==> src/rtl/branch_resolve_unit_pkg.sv <==
// branch_resolve_unit_pkg: branch funct3 codes and 2-bit BHT counter states
package branch_resolve_unit_pkg;
  localparam logic [2:0] F3_BEQ  = 3'b000;
  localparam logic [2:0] F3_BNE  = 3'b001;
  localparam logic [2:0] F3_BLT  = 3'b100;
  localparam logic [2:0] F3_BGE  = 3'b101;
  localparam logic [2:0] F3_BLTU = 3'b110;
  localparam logic [2:0] F3_BGEU = 3'b111;
  typedef enum logic [1:0] {SNT = 2'b00, WNT = 2'b01, WT = 2'b10, ST = 2'b11} bht_state_t;
  localparam bht_state_t BHT_RESET = WNT;
endpackage

==> src/rtl/branch_resolve_unit_bht_2bit.sv <==
// bht_2bit: table of 2-bit saturating counters with a lookup port and an update port
module bht_2bit
  import branch_resolve_unit_pkg::*;
#(
  parameter int XLEN      = 32,
  parameter int BHT_DEPTH = 64,
  parameter int PC_LSB    = 2
) (
  input  logic            i_clk,
  input  logic            i_rst_n,
  input  logic [XLEN-1:0] i_lookup_pc,
  output logic            o_lookup_taken,
  input  logic            i_upd_en,
  input  logic [XLEN-1:0] i_upd_pc,
  input  logic            i_upd_taken
);
  localparam int IW = $clog2(BHT_DEPTH);
  bht_state_t ctr [BHT_DEPTH];
  logic [IW-1:0] lidx, uidx;
  bht_state_t cur, nxt;
  assign lidx = IW'(i_lookup_pc >> PC_LSB);
  assign uidx = IW'(i_upd_pc >> PC_LSB);
  // lookup reads the registered table, so a same-cycle update is not yet visible
  assign o_lookup_taken = (ctr[lidx] == WT) || (ctr[lidx] == ST);
  assign cur = ctr[uidx];
  // saturating step toward the resolved direction
  always_comb nxt = i_upd_taken ? ((cur == ST) ? ST : bht_state_t'(cur + 2'd1))
                                : ((cur == SNT) ? SNT : bht_state_t'(cur - 2'd1));
  // counter array: all entries weakly not-taken after reset
  always_ff @(posedge i_clk or negedge i_rst_n)
    if (!i_rst_n) for (int i = 0; i < BHT_DEPTH; i++) ctr[i] <= BHT_RESET;
    else if (i_upd_en) ctr[uidx] <= nxt;
endmodule

==> src/rtl/branch_resolve_unit.sv <==
// branch_resolve_unit: resolves RV32I branches in EX, registers result, trains BHT, counts mispredicts
module branch_resolve_unit
  import branch_resolve_unit_pkg::*;
#(
  parameter int XLEN      = 32,
  parameter int BHT_DEPTH = 64,
  parameter int PC_LSB    = 2,
  parameter int CNT_W     = 16
) (
  input  logic             i_clk,
  input  logic             i_rst_n,
  input  logic             i_valid,
  input  logic             i_is_branch,
  input  logic             i_stall,
  input  logic             i_flush,
  input  logic [2:0]       i_funct3,
  input  logic [XLEN-1:0]  i_pc,
  input  logic [XLEN-1:0]  i_target,
  input  logic [XLEN-1:0]  i_rs1_data,
  input  logic [XLEN-1:0]  i_rs2_data,
  input  logic             i_pred_taken,
  input  logic [XLEN-1:0]  i_lookup_pc,
  output logic             o_lookup_taken,
  output logic             o_valid,
  output logic             o_taken,
  output logic             o_br_equal,
  output logic             o_br_less,
  output logic             o_mispredict,
  output logic [XLEN-1:0]  o_redirect_pc,
  output logic             o_illegal,
  output logic [CNT_W-1:0] o_mispredict_cnt
);
  logic eq, lt, illegal, taken, en, upd, pred_q;
  assign eq      = i_rs1_data == i_rs2_data;
  assign lt      = i_funct3[1] ? (i_rs1_data < i_rs2_data) : ($signed(i_rs1_data) < $signed(i_rs2_data));
  assign illegal = i_is_branch & (i_funct3[2:1] == 2'b01);
  assign taken   = i_funct3[2] ? (lt ^ i_funct3[0]) : (~i_funct3[1] & (eq ^ i_funct3[0]));
  assign en      = ~i_stall | i_flush;
  assign upd     = i_valid & i_is_branch & ~i_stall & ~i_flush & ~illegal;
  assign o_mispredict = o_valid & ~o_illegal & (o_taken != pred_q);
  bht_2bit #(.XLEN(XLEN), .BHT_DEPTH(BHT_DEPTH), .PC_LSB(PC_LSB)) u_bht (
    .i_clk          (i_clk),
    .i_rst_n        (i_rst_n),
    .i_lookup_pc    (i_lookup_pc),
    .o_lookup_taken (o_lookup_taken),
    .i_upd_en       (upd),
    .i_upd_pc       (i_pc),
    .i_upd_taken    (taken)
  );
  // EX result register; flush overrides stall so a killed instruction never resolves
  always_ff @(posedge i_clk or negedge i_rst_n)
    if (!i_rst_n) begin
      o_valid       <= 1'b0;
      o_taken       <= 1'b0;
      o_br_equal    <= 1'b0;
      o_br_less     <= 1'b0;
      o_illegal     <= 1'b0;
      pred_q        <= 1'b0;
      o_redirect_pc <= '0;
    end else if (en) begin
      o_valid       <= i_valid & i_is_branch & ~i_flush;
      o_taken       <= taken;
      o_br_equal    <= eq;
      o_br_less     <= lt;
      o_illegal     <= illegal;
      pred_q        <= i_pred_taken;
      o_redirect_pc <= taken ? i_target : i_pc + XLEN'(4);
    end
  // saturating mispredict counter
  always_ff @(posedge i_clk or negedge i_rst_n)
    if (!i_rst_n) o_mispredict_cnt <= '0;
    else if (o_mispredict && !(&o_mispredict_cnt)) o_mispredict_cnt <= o_mispredict_cnt + CNT_W'(1);
endmodule
==> config.mk <==
export PLATFORM = asap7
export DESIGN_NAME = branch_resolve_unit
export DESIGN_NICKNAME = d
export VERILOG_FILES = /design/src/rtl/branch_resolve_unit_pkg.sv /design/src/rtl/branch_resolve_unit_bht_2bit.sv /design/src/rtl/branch_resolve_unit.sv
export SDC_FILE = /design/constraint.sdc
export NUM_CORES = 1
export LEC_CHECK = 0
export BUFFER_PORTS_ARGS = -buffer_cell BUFx2_ASAP7_75t_R
export CORE_MARGIN = 1
export CORE_UTILIZATION = 45
export CORNER = TC
export CTS_CLUSTER_SIZE = 20
export DETAILED_ROUTE_END_ITERATION = 16
export PLACE_DENSITY = 0.67
export SLEW_MARGIN = 20
export SYNTH_ARGS = -nofsm -noshare
export SYNTH_HDL_FRONTEND = slang
export SYNTH_SLANG_ARGS = --single-unit
==> constraint.sdc <==
# times in ps, capacitances in fF
create_clock -name i_clk -period 680 [get_ports i_clk]
set_clock_uncertainty 10 [all_clocks]
set_input_delay 102 -clock i_clk [delete_from_list [all_inputs] [get_ports i_clk]]
set_output_delay 102 -clock i_clk [all_outputs]
set_load 0.5 [all_outputs]
==> results_dict.tcl, run 1 <==
set metrics [dict create \
    setup_viol 0 \
    clock.fmax_mhz 1830 \
    grt_usage_pct 11.3 \
    syn_area_per_cell_um2 0.141 \
    synthSimpleGateAreaFrac_pct 21.2 \
    yosysTopAreaCellShare_pct 36.3 \
    power.total_mw 0.789 \
    ys_types 43 \
    clkSinkCount 182 \
    num_io_pins 225 \
    layout_common_cells "200 x BUFx2, 194 x NAND2x1, 182 x DFFASRHQNx1, 182 x TIEHIx1, 156 x OAI22x1" \
    yosys.area.top_type "DFFASRHQNx1" \
    p_leak_nw 169 \
    yosys_warnings 1 \
    first_pass_iters 6 \
    cts_tree "done" \
    fin_crit_sh_pct 80.4 \
    place_congestion 0.579 \
    powerDensity_mw_per_mm2 3660 \
    cp_slowest_cell "INVx1" \
    die_area_um2 508 \
    core-area_um2 414 \
    grt.overflow.total 0 \
    critPathLaunchType "input port" \
    drv_cap 0 \
    synth.ff_latch_count 182 \
    crit_fanout 17 \
    async_flop_share_pct 100 \
    area_growth_pct 13.6 \
    yosys-top-cells-area "DFFASRHQNx1 36%, OAI22x1 12%, NAND2x1 8.9%, OA211x2 4.5%, XNOR2x2 4.3%" \
    grt_pass1_vias 13200 \
    dp_hpwl_um 3290 \
    grt_pass1_wl_um 7280 \
    drc 0 \
    crit_type "in -> out" \
    fin_crit_ps 547 \
    synthAdderAreaFrac_pct 0.484 \
    grt_max_degree 79 \
    vias_per_cell 8.04 \
    ant_nets 0 \
    critPathArrivalTime_ps 435 \
    netlist_instances 1348 \
    fp.dieW_um 22.5 \
    final_common_cell "BUFx2" \
    grt_setup_unrepaired "false" \
    critPathCaptureType "output port" \
    ir_drop_mv 2.15 \
    crit_chain "BUFx2 > INVx1 > OA211x2 > OR3x1 > AND3x1 > OR3x1 > AND3x1 > AO21x1 > BUFx2" \
    maxSlewViolCount 0 \
    hp-class "in -> reg" \
    final_cells 1845 \
    wl_per_cell_um 2.60 \
    start_util_pct 45.8 \
    dp.cells 1811 \
    core.rowCount 75 \
    clk_pin_slew_ps 20 \
    postRouteWirelength_um 4810 \
    cts-root-buf "BUFx4" \
    drt-initial-drc-count 433 \
    htree_levels 4 \
    syn-cell-area_um2 190 \
    synth_xor_xnor_area_share_pct 5.21 \
    ys.flop_type "DFFASRHQNx1" \
    clockBufferDepth 2 \
    finalNetCount 1852 \
    num_vias 14800 \
    layout-drive-gt1-share_pct 31.4 \
    synth_comb_area_leader "compound AO/OA/AOI/OAI gates" \
    max_stage_delay_ps 71 \
    worstMarginPinSlew_ps 187 \
    worstPathRequired_ps 568 \
    yosysSeqAreaShare_pct 36.3 \
    status "finished, final reports clean" \
    final_util_pct 52.0 \
    hold_violations 0 \
    synth_compound_area_share_pct 28.3 \
    port_buffers 198 \
    maxSlewHeadroom_pct 41.6 \
    insertion_delay_ps 91 \
    die_h_um 22.5 \
    setup_tns_ps 0 \
    antennaDiodeCount 0 \
    numCtsBuffers 17 \
]
-- what timing repair did --
action                     in CTS  in global routing
setup buffers                   0                  0
hold endpoints to repair        0                  2
hold buffers                    0                  1
setup endpoints to repair       0                  0
resized for setup               0                  0
-- routing by layer --
metal	wire length (µm)	track usage (%)
M6	0	0
M4	553	2.75
M2	1680	26.5
M7	0	0
M5	208	3.30
M3	2370	22.8
-- cells by family (layout without fill, tap and decap cells) --
| group | Yosys count | count (layout) |
|---|---|---|
| adders and majority gates | 7 | 7 |
| AOI/OAI and AO/OA | 413 | 413 |
| buffers and inverters | 236 | 402 |
| other | 1 | 182 |
| DFF | 182 | 182 |
| xor gates and xnor gates | 61 | 61 |
| and+or+nand+nor | 448 | 448 |
-- final timing paths --
kind,from,endpoint,slack (ps),cells after the start
worst max-delay path,i_lookup_pc[2],o_lookup_taken,133,9
worst min-delay path,i_target[30],o_redirect_pc[30],18,3
worst max register to register,u_bht.ctr[67],u_bht.ctr[41],220,9
worst min register to register,u_bht.ctr[78],u_bht.ctr[78],46,1
max in group asynchronous,i_rst_n,u_bht.ctr[60],433,4
min in group asynchronous,i_rst_n,u_bht.ctr[45],19,2
-- state kept, by name, summed over array words and instances (netlist names) --
name and flops:
o_br_equal 1, u_bht.ctr 128, o_br_less 1, o_mispredict_cnt 16, pred_q 1, o_redirect_pc 32, o_taken 1, o_illegal 1
o_valid 1
-- where the power goes --
group	leakage (nW)	internal (mW)	switching, mW
Sequential	35.4	0.294	0.0173
Combinational	126	0.0875	0.125
Clock	7.46	0.140	0.126
Total	169	0.522	0.268
-- synth_stat cells (8+ instances only) --
cell	n
BUFx3	12
OA222x2	13
AOI21x1	36
AO32x1	34
BUFx2	64
OA211x2	73
OR3x1	39
OA21x2	12
OR4x1	10
OR2x2	14
NAND2x1	194
AO21x1	44
XNOR2x1	8
AND2x2	86
INVx1	144
OAI22x1	156
AO22x1	10
BUFx12f	14
DFFASRHQNx1	182
NOR2x1	14
XNOR2x2	51
AND4x1	13
AND3x1	65
-- through the flow --
| step | hold WS (ps) | setup slack, ps | area [µm²] |
|---|---|---|---|
| floorplan | 44.1 | 181 | 198 |
| global placement | 45.8 | 73.6 | 210 |
| detailed placement | 46.2 | 72.4 | 210 |
| CTS | 14.8 | 139 | 215 |
| global route | 12.4 | 125 | 216 |
| finish | 18.4 | 133 | 216 |
-- critical path: cells and delay by family --
family | cells | cell delay, ps
and+or+nand+nor | 4 | 102
buffers and inverters | 3 | 131
AOI/OAI and AO/OA | 2 | 92
-- area by class of cell --
type	instances	area [µm²]
tap	150	4.37
sequential	182	69.0
inverter	144	6.30
tie	182	7.96
clock buffer	24	4.48
clock inverter	8	0.744
timing repair buffer	226	17.9
multi-input combinational	929	105
fill	2200	199
Power figures use the tool's default switching activity.
==> run 2, diff against run 1 <==
--- a/config.mk
+++ b/config.mk
@@ -5,13 +5,14 @@
 export SDC_FILE = /design/constraint.sdc
 export NUM_CORES = 1
 export LEC_CHECK = 0
+export ABC_AREA = 1
 export BUFFER_PORTS_ARGS = -buffer_cell BUFx2_ASAP7_75t_R
 export CORE_MARGIN = 1
 export CORE_UTILIZATION = 45
 export CORNER = TC
 export CTS_CLUSTER_SIZE = 20
 export DETAILED_ROUTE_END_ITERATION = 16
-export PLACE_DENSITY = 0.67
+export PLACE_DENSITY = 0.69
 export SLEW_MARGIN = 20
 export SYNTH_ARGS = -nofsm -noshare
 export SYNTH_HDL_FRONTEND = slang
==> constraint.sdc (replaced) <==
# times in ps, capacitances in fF
create_clock -name i_clk -period 500 [get_ports i_clk]
set_clock_uncertainty 10 [all_clocks]
set_input_delay 75 -clock i_clk [delete_from_list [all_inputs] [get_ports i_clk]]
set_output_delay 75 -clock i_clk [all_outputs]
set_load 0.5 [all_outputs]
==> results_dict.tcl, run 2 <==
set metrics [dict create \
    setup_viol 0 \
    drc 0 \
    vias_per_cell 6.80 \
    p_sw_mw 0.373 \
    worstPathRequired_ps 415 \
    yosys.area.top_type "DFFASRHQNx1" \
    ir_drop_mv 3.63 \
    fp.dieW_um 22.7 \
    drt-initial-drc-count 227 \
    grt_pass1_vias 13500 \
    worstHoldStart "i_stall" \
    postCtsSetupBuffers 0 \
    final_util_pct 52.6 \
    largest_reg_flops 128 \
    switching_share_pct 37.5 \
    p_clk_share_pct 34.9 \
    crit_family "compound AO/OA/AOI/OAI gates" \
    startpoint "u_bht.ctr[9]" \
    clk_pin_slew_ps 20 \
    insertion_delay_ps 88 \
    post_cts_resized 0 \
    wl_per_cell_um 2.01 \
    numCtsBuffers 17 \
    yosysTopAreaCellShare_pct 35.9 \
    n_fill_cell 2294 \
    syn_area_per_cell_um2 0.128 \
    fin_crit_ps 448 \
    reg.largest.list "u_bht.ctr: 128 flops, o_redirect_pc: 32 flops, o_mispredict_cnt: 16 flops" \
    critPathLaunchType "flip-flop" \
    ys.flop_type "DFFASRHQNx1" \
    num_io_pins 225 \
    fin_crit_sh_pct 89.6 \
    crit_type "reg -> out" \
    clkSinkCount 182 \
    core.rowCount 76 \
    layout-drive-gt1-share_pct 24.3 \
    place_area_um2 215 \
    ant_nets 0 \
    maxSlewHeadroom_pct 25.9 \
    cts-root-buf "BUFx4" \
    finalNetCount 2073 \
    power.total_mw 0.993 \
    die_h_um 22.7 \
    antennaDiodeCount 0 \
    async_flop_share_pct 100 \
    timing.critical_path.mode_cell "OA21x2" \
    htree_levels 4 \
    die_area_um2 514 \
    final_cells 2067 \
    synth.ff_latch_count 182 \
    powerDensity_mw_per_mm2 4460 \
    ys_types 33 \
    layout_common_cells "251 x INVx1, 236 x BUFx2, 229 x NOR2x1, 182 x DFFASRHQNx1, 182 x TIEHIx1" \
    drv_cap 0 \
    area_growth_pct 15.8 \
    path_buf_inv 2 \
    port_buffers 198 \
    first_pass_iters 4 \
    grt.overflow.total 0 \
    clock.fmax_mhz 2230 \
    num_vias 14100 \
    grt_pass1_wl_um 6690 \
    p_comb_share_pct 32.1 \
    yosysSeqAreaShare_pct 35.9 \
    final_area_um2 222 \
    postRouteWirelength_um 4160 \
    maxSlewViolCount 0 \
    start_util_pct 45.4 \
    netlist_instances 1506 \
    critPathArrivalTime_ps 363 \
    max_stage_delay_ps 56 \
    p_int_mw 0.620 \
    syn-cell-area_um2 192 \
    hp-class "in -> reg" \
    p_leak_nw 156 \
    setup_tns_ps 0 \
    worstMarginPinSlew_ps 237 \
    max_flop_register "u_bht.ctr" \
    clockBufferDepth 2 \
    cp_slowest_cell "DFFASRHQNx1" \
    final_common_cell "INVx1" \
    cts_tree "done" \
    yosys_warnings 1 \
    crit_fanout 3 \
    critPathCaptureType "output port" \
    seq_power_share_pct 33.0 \
    hold_violations 0 \
    dp_hpwl_um 3040 \
    yosys-top-cells-count "252 x INVx1, 229 x NOR2x1, 182 x DFFASRHQNx1, 156 x AOI21x1, 98 x NAND2x1" \
    crit_chain "INVx1 > OA21x2 > OA21x2 > AO21x1 > OA21x2 > OA21x2 > OR3x1 > AND2x2 > AO21x1 > BUFx2" \
    grt_max_degree 89 \
    yosys-top-cells-area "DFFASRHQNx1 36%, NOR2x1 10%, AOI21x1 9.5%, INVx1 5.7%, OAI21x1 5.7%" \
    grt_setup_unrepaired "false" \
    synth.most_common_cell "INVx1" \
    r2r_start "u_bht.ctr[7]" \
    multiInputGateArea_um2 104 \
    place_congestion 0.568 \
    core-area_um2 423 \
    status "finished, final reports clean" \
    seqCellArea_um2 69.0 \
    dp.cells 1998 \
    grt_usage_pct 10.1 \
]
[run 2: cell types whose count changed in the layout (fill, tap and decap cells not counted), moves of 36 or more]
cell and change:
XOR2x2 +54, AOI21x1 +120, OAI21x1 +87, INVx1 +107, OAI22x1 -153, NOR2x1 +215, NAND2x1 -96, BUFx2 +36
OA211x2 -73, XNOR2x2 -44
[run 2: per-layer routing]
metal | wire length (µm) | global-route usage (%) | vias up
M1 | - | - | 5456
M2 | 1470 | 21.9 | 7672
M3 | 2170 | 21.7 | 769
M4 | 355 | 2.37 | 163
M5 | 164 | 3.25 | 0
M6 | 0 | 0 | 0
M7 | 0 | 0 | -
[run 2: what timing repair did]
item / CTS / global route
hold buffers: 38 / 0
hold endpoints to repair: 63 / 0
endpoints found under the setup margin: 0 / 0
[run 2: power groups by stage]
| stage | clock network (mW) | logic, mW | registers [mW] |
|---|---|---|---|
| floorplan | 0 | 0.255 | 0.334 |
| global placement | 0 | 0.311 | 0.335 |
| detailed placement | 0 | 0.313 | 0.335 |
| CTS | 0.350 | 0.320 | 0.328 |
| global route | 0.362 | 0.336 | 0.329 |
| finish | 0.347 | 0.318 | 0.328 |
[run 2: worst min-delay path, delay by kind of cell]
kind            cells  cell delay [ps]
simple gates        1               17
compound gates      1               17
buf+inv             1               18
[run 2: final cells by class]
| cell class | count | area share (%) |
|---|---|---|
| Timing Repair Buffer | 263 | 9.21 |
| Clock buffer | 22 | 1.89 |
| Tie cell | 182 | 3.58 |
| Clock inverter | 9 | 0.367 |
| Multi-Input combinational cell | 1002 | 46.9 |
| Tap cell | 152 | 1.99 |
| Sequential cell | 182 | 31.0 |
| Inverter | 255 | 5.04 |
[run 2: cell families after synthesis]
logic type | synth area share (%)
flip-flops | 35.9
XOR/XNOR | 5.35
AND/OR/NAND/NOR | 24.4
buffers and inverters | 9.74
AO/OA/AOI/OAI | 24.6
other | 0.0228
[run 2: path summary, 6_finish.rpt]
kind / cells past startpoint / end / slack, ps
worst max-delay path: 10 / o_lookup_taken / 52
worst min-delay path: 3 / o_illegal / 15
worst max register to register: 11 / u_bht.ctr[51] / 131
worst min register to register: 1 / o_mispredict_cnt[6] / 49
max in group asynchronous: 4 / u_bht.ctr[16] / 270
min in group asynchronous: 3 / u_bht.ctr[67] / 17
[run 2: through the flow]
step | setup slack (ps) | hold slack [ps]
final | 51.9 | 14.8
after global routing | 37.3 | 8.67
after CTS | 49.4 | 10.9
after detailed placement | 22.1 | 50.5
after global placement | 24.4 | 47.6
after floorplan | 93.7 | 38.3
==> run 3, diff against run 2 <==
--- a/config.mk
+++ b/config.mk
@@ -5,7 +5,6 @@
 export SDC_FILE = /design/constraint.sdc
 export NUM_CORES = 1
 export LEC_CHECK = 0
-export ABC_AREA = 1
 export BUFFER_PORTS_ARGS = -buffer_cell BUFx2_ASAP7_75t_R
 export CORE_MARGIN = 1
 export CORE_UTILIZATION = 45
==> results_dict.tcl, run 3 (same netlist as run 1, synthesis figures left out) <==
set metrics [dict create \
    postRouteWirelength_um 4820 \
    max_stage_delay_ps 69 \
    powerDensity_mw_per_mm2 4820 \
    htree_levels 4 \
    post-place-ws_ps -3.82 \
    hp-class "in -> reg" \
    r2r_slack_ps 77 \
    setup_viol 0 \
    grt_usage_pct 11.4 \
    crit_end "o_lookup_taken" \
    wl_per_cell_um 2.52 \
    clkSinkCount 182 \
    vias_per_cell 7.90 \
    maxSlewViolCount 0 \
    fin_crit_ps 443 \
    fp.dieW_um 22.5 \
    critPathArrivalTime_ps 358 \
    critPathLaunchType "input port" \
    cp_slowest_cell "OA211x2" \
    grt_setup_unrepaired "false" \
    fin_crit_sh_pct 88.6 \
    grt_max_degree 138 \
    reg.largest.list "u_bht.ctr: 128 flops, o_redirect_pc: 32 flops, o_mispredict_cnt: 16 flops" \
    grt_pass1_vias 13700 \
    clk_pin_slew_ps 20 \
    largest_reg_flops 128 \
    ir_drop_mv 2.58 \
    setup_tns_ps 0 \
    antennaDiodeCount 0 \
    postCtsSetupBuffers 0 \
    grt.overflow.total 0 \
    reg2reg_depth 9 \
    fin_ws_ps 57.0 \
    r2r_end "u_bht.ctr[84]" \
    final_util_pct 53.7 \
    insertion_delay_ps 93 \
    die_h_um 22.5 \
    layout-drive-gt1-share_pct 34.1 \
    place_congestion 0.590 \
    port_buffers 198 \
    cts_tree "done" \
    core-area_um2 414 \
    status "finished, final reports clean" \
    maxSlewHeadroom_pct 41.3 \
    core.rowCount 75 \
    layout_common_cells "230 x BUFx2, 194 x NAND2x1, 182 x DFFASRHQNx1, 182 x TIEHIx1, 156 x OAI22x1" \
    crit_type "in -> out" \
    critPathCaptureType "output port" \
    start_util_pct 45.8 \
    numCtsBuffers 17 \
    crit_chain "BUFx2 > INVx1 > OA211x2 > OR3x1 > AND3x1 > OR3x1 > AND3x1 > AO21x1 > BUFx2" \
    hold_violations 0 \
    ant_nets 0 \
    dp_hpwl_um 3470 \
    clock.fmax_mhz 2260 \
    drv_cap 0 \
    clockBufferDepth 2 \
    worstPathRequired_ps 415 \
    num_io_pins 225 \
    post_cts_resized 0 \
    drc 0 \
    grt_pass1_wl_um 7350 \
    max_flop_register "u_bht.ctr" \
    first_pass_iters 4 \
    p_leak_nw 178 \
    cts-root-buf "BUFx4" \
    crit_fanout 16 \
    final_common_cell "BUFx2" \
    startpoint "i_lookup_pc[2]" \
    drt-initial-drc-count 432 \
    num_vias 15100 \
    finalNetCount 1919 \
    worstMarginPinSlew_ps 188 \
    area_growth_pct 17.3 \
    r2r_start "u_bht.ctr[1]" \
    die_area_um2 508 \
]
run 3: changes by cell type in the layout (fill, tap and decap cells not counted), moves of 54 or more:
cell,change
AOI21x1,-120
INVx1,-107
NAND2x1,+96
NOR2x1,-215
OA211x2,+73
OAI21x1,-87
OAI22x1,+153
XOR2x2,-54
run 3: report_power, final:
| part | leakage, nW | internal, mW | switching (mW) | total (mW) |
|---|---|---|---|---|
| combinational | 136 | 0.136 | 0.174 | 0.311 |
| sequential | 35.4 | 0.400 | 0.0237 | 0.423 |
| clock | 6.87 | 0.165 | 0.175 | 0.341 |
run 3: per-stage QoR:
| stage | std cells | area (µm²) | total power [mW] | hold WS (ps) |
|---|---|---|---|---|
| 2_1_floorplan | 1529 | 198 | 0.665 | 38.3 |
| 3_3_place_gp | 1847 | 214 | 0.732 | 46.0 |
| 3_5_place_dp | 1847 | 214 | 0.735 | 46.3 |
| 4_1_cts | 1908 | 222 | 1.08 | 0.783 |
| 5_1_grt | 1912 | 223 | 1.11 | 1.54 |
| 6_report | 1912 | 223 | 1.07 | 7.48 |
run 3: area by class of cell:
| class | count | area, µm² |
|---|---|---|
| Timing Repair Buffer | 293 | 24.8 |
| Tap cell | 150 | 4.37 |
| Fill cell | 2198 | 192 |
| Tie cell | 182 | 7.96 |
| Sequential cell | 182 | 69.0 |
| Multi-Input combinational cell | 929 | 105 |
| Clock inverter | 12 | 1.57 |
| Inverter | 144 | 6.30 |
| Clock buffer | 20 | 3.72 |
run 3: worst min-delay path by stage:
stage	startpoint	to	slack, ps	depth (start not counted)
after floorplan	i_rst_n	u_bht.ctr[0]	38	0
after global placement	u_bht.ctr[118]	u_bht.ctr[118]	46	1
after detailed placement	u_bht.ctr[92]	u_bht.ctr[92]	46	1
after CTS	i_rst_n	u_bht.ctr[41]	0.8	2
after global routing	i_target[23]	o_redirect_pc[23]	2	4
final	i_target[25]	o_redirect_pc[25]	7	4
run 3: metal layers:
metal | routed length [µm] | up-vias | GRT usage, %
M5 | 214 | 2 | 3.41
M4 | 548 | 186 | 2.63
M1 | - | 5398 | -
M3 | 2430 | 1116 | 23.5
M6 | 0 | 0 | 0
M2 | 1620 | 8407 | 25.9
M7 | 0 | - | 0
run 3: worst max-delay path: cells and delay by family:
family,cells,cell delay [ps]
compound gates,2,91
buf+inv,3,84
simple gates,4,102
run 3: repair_timing:
action,CTS,global route
endpoints found under the hold margin,29,6
setup endpoints to repair,0,0
hold buffers,29,2
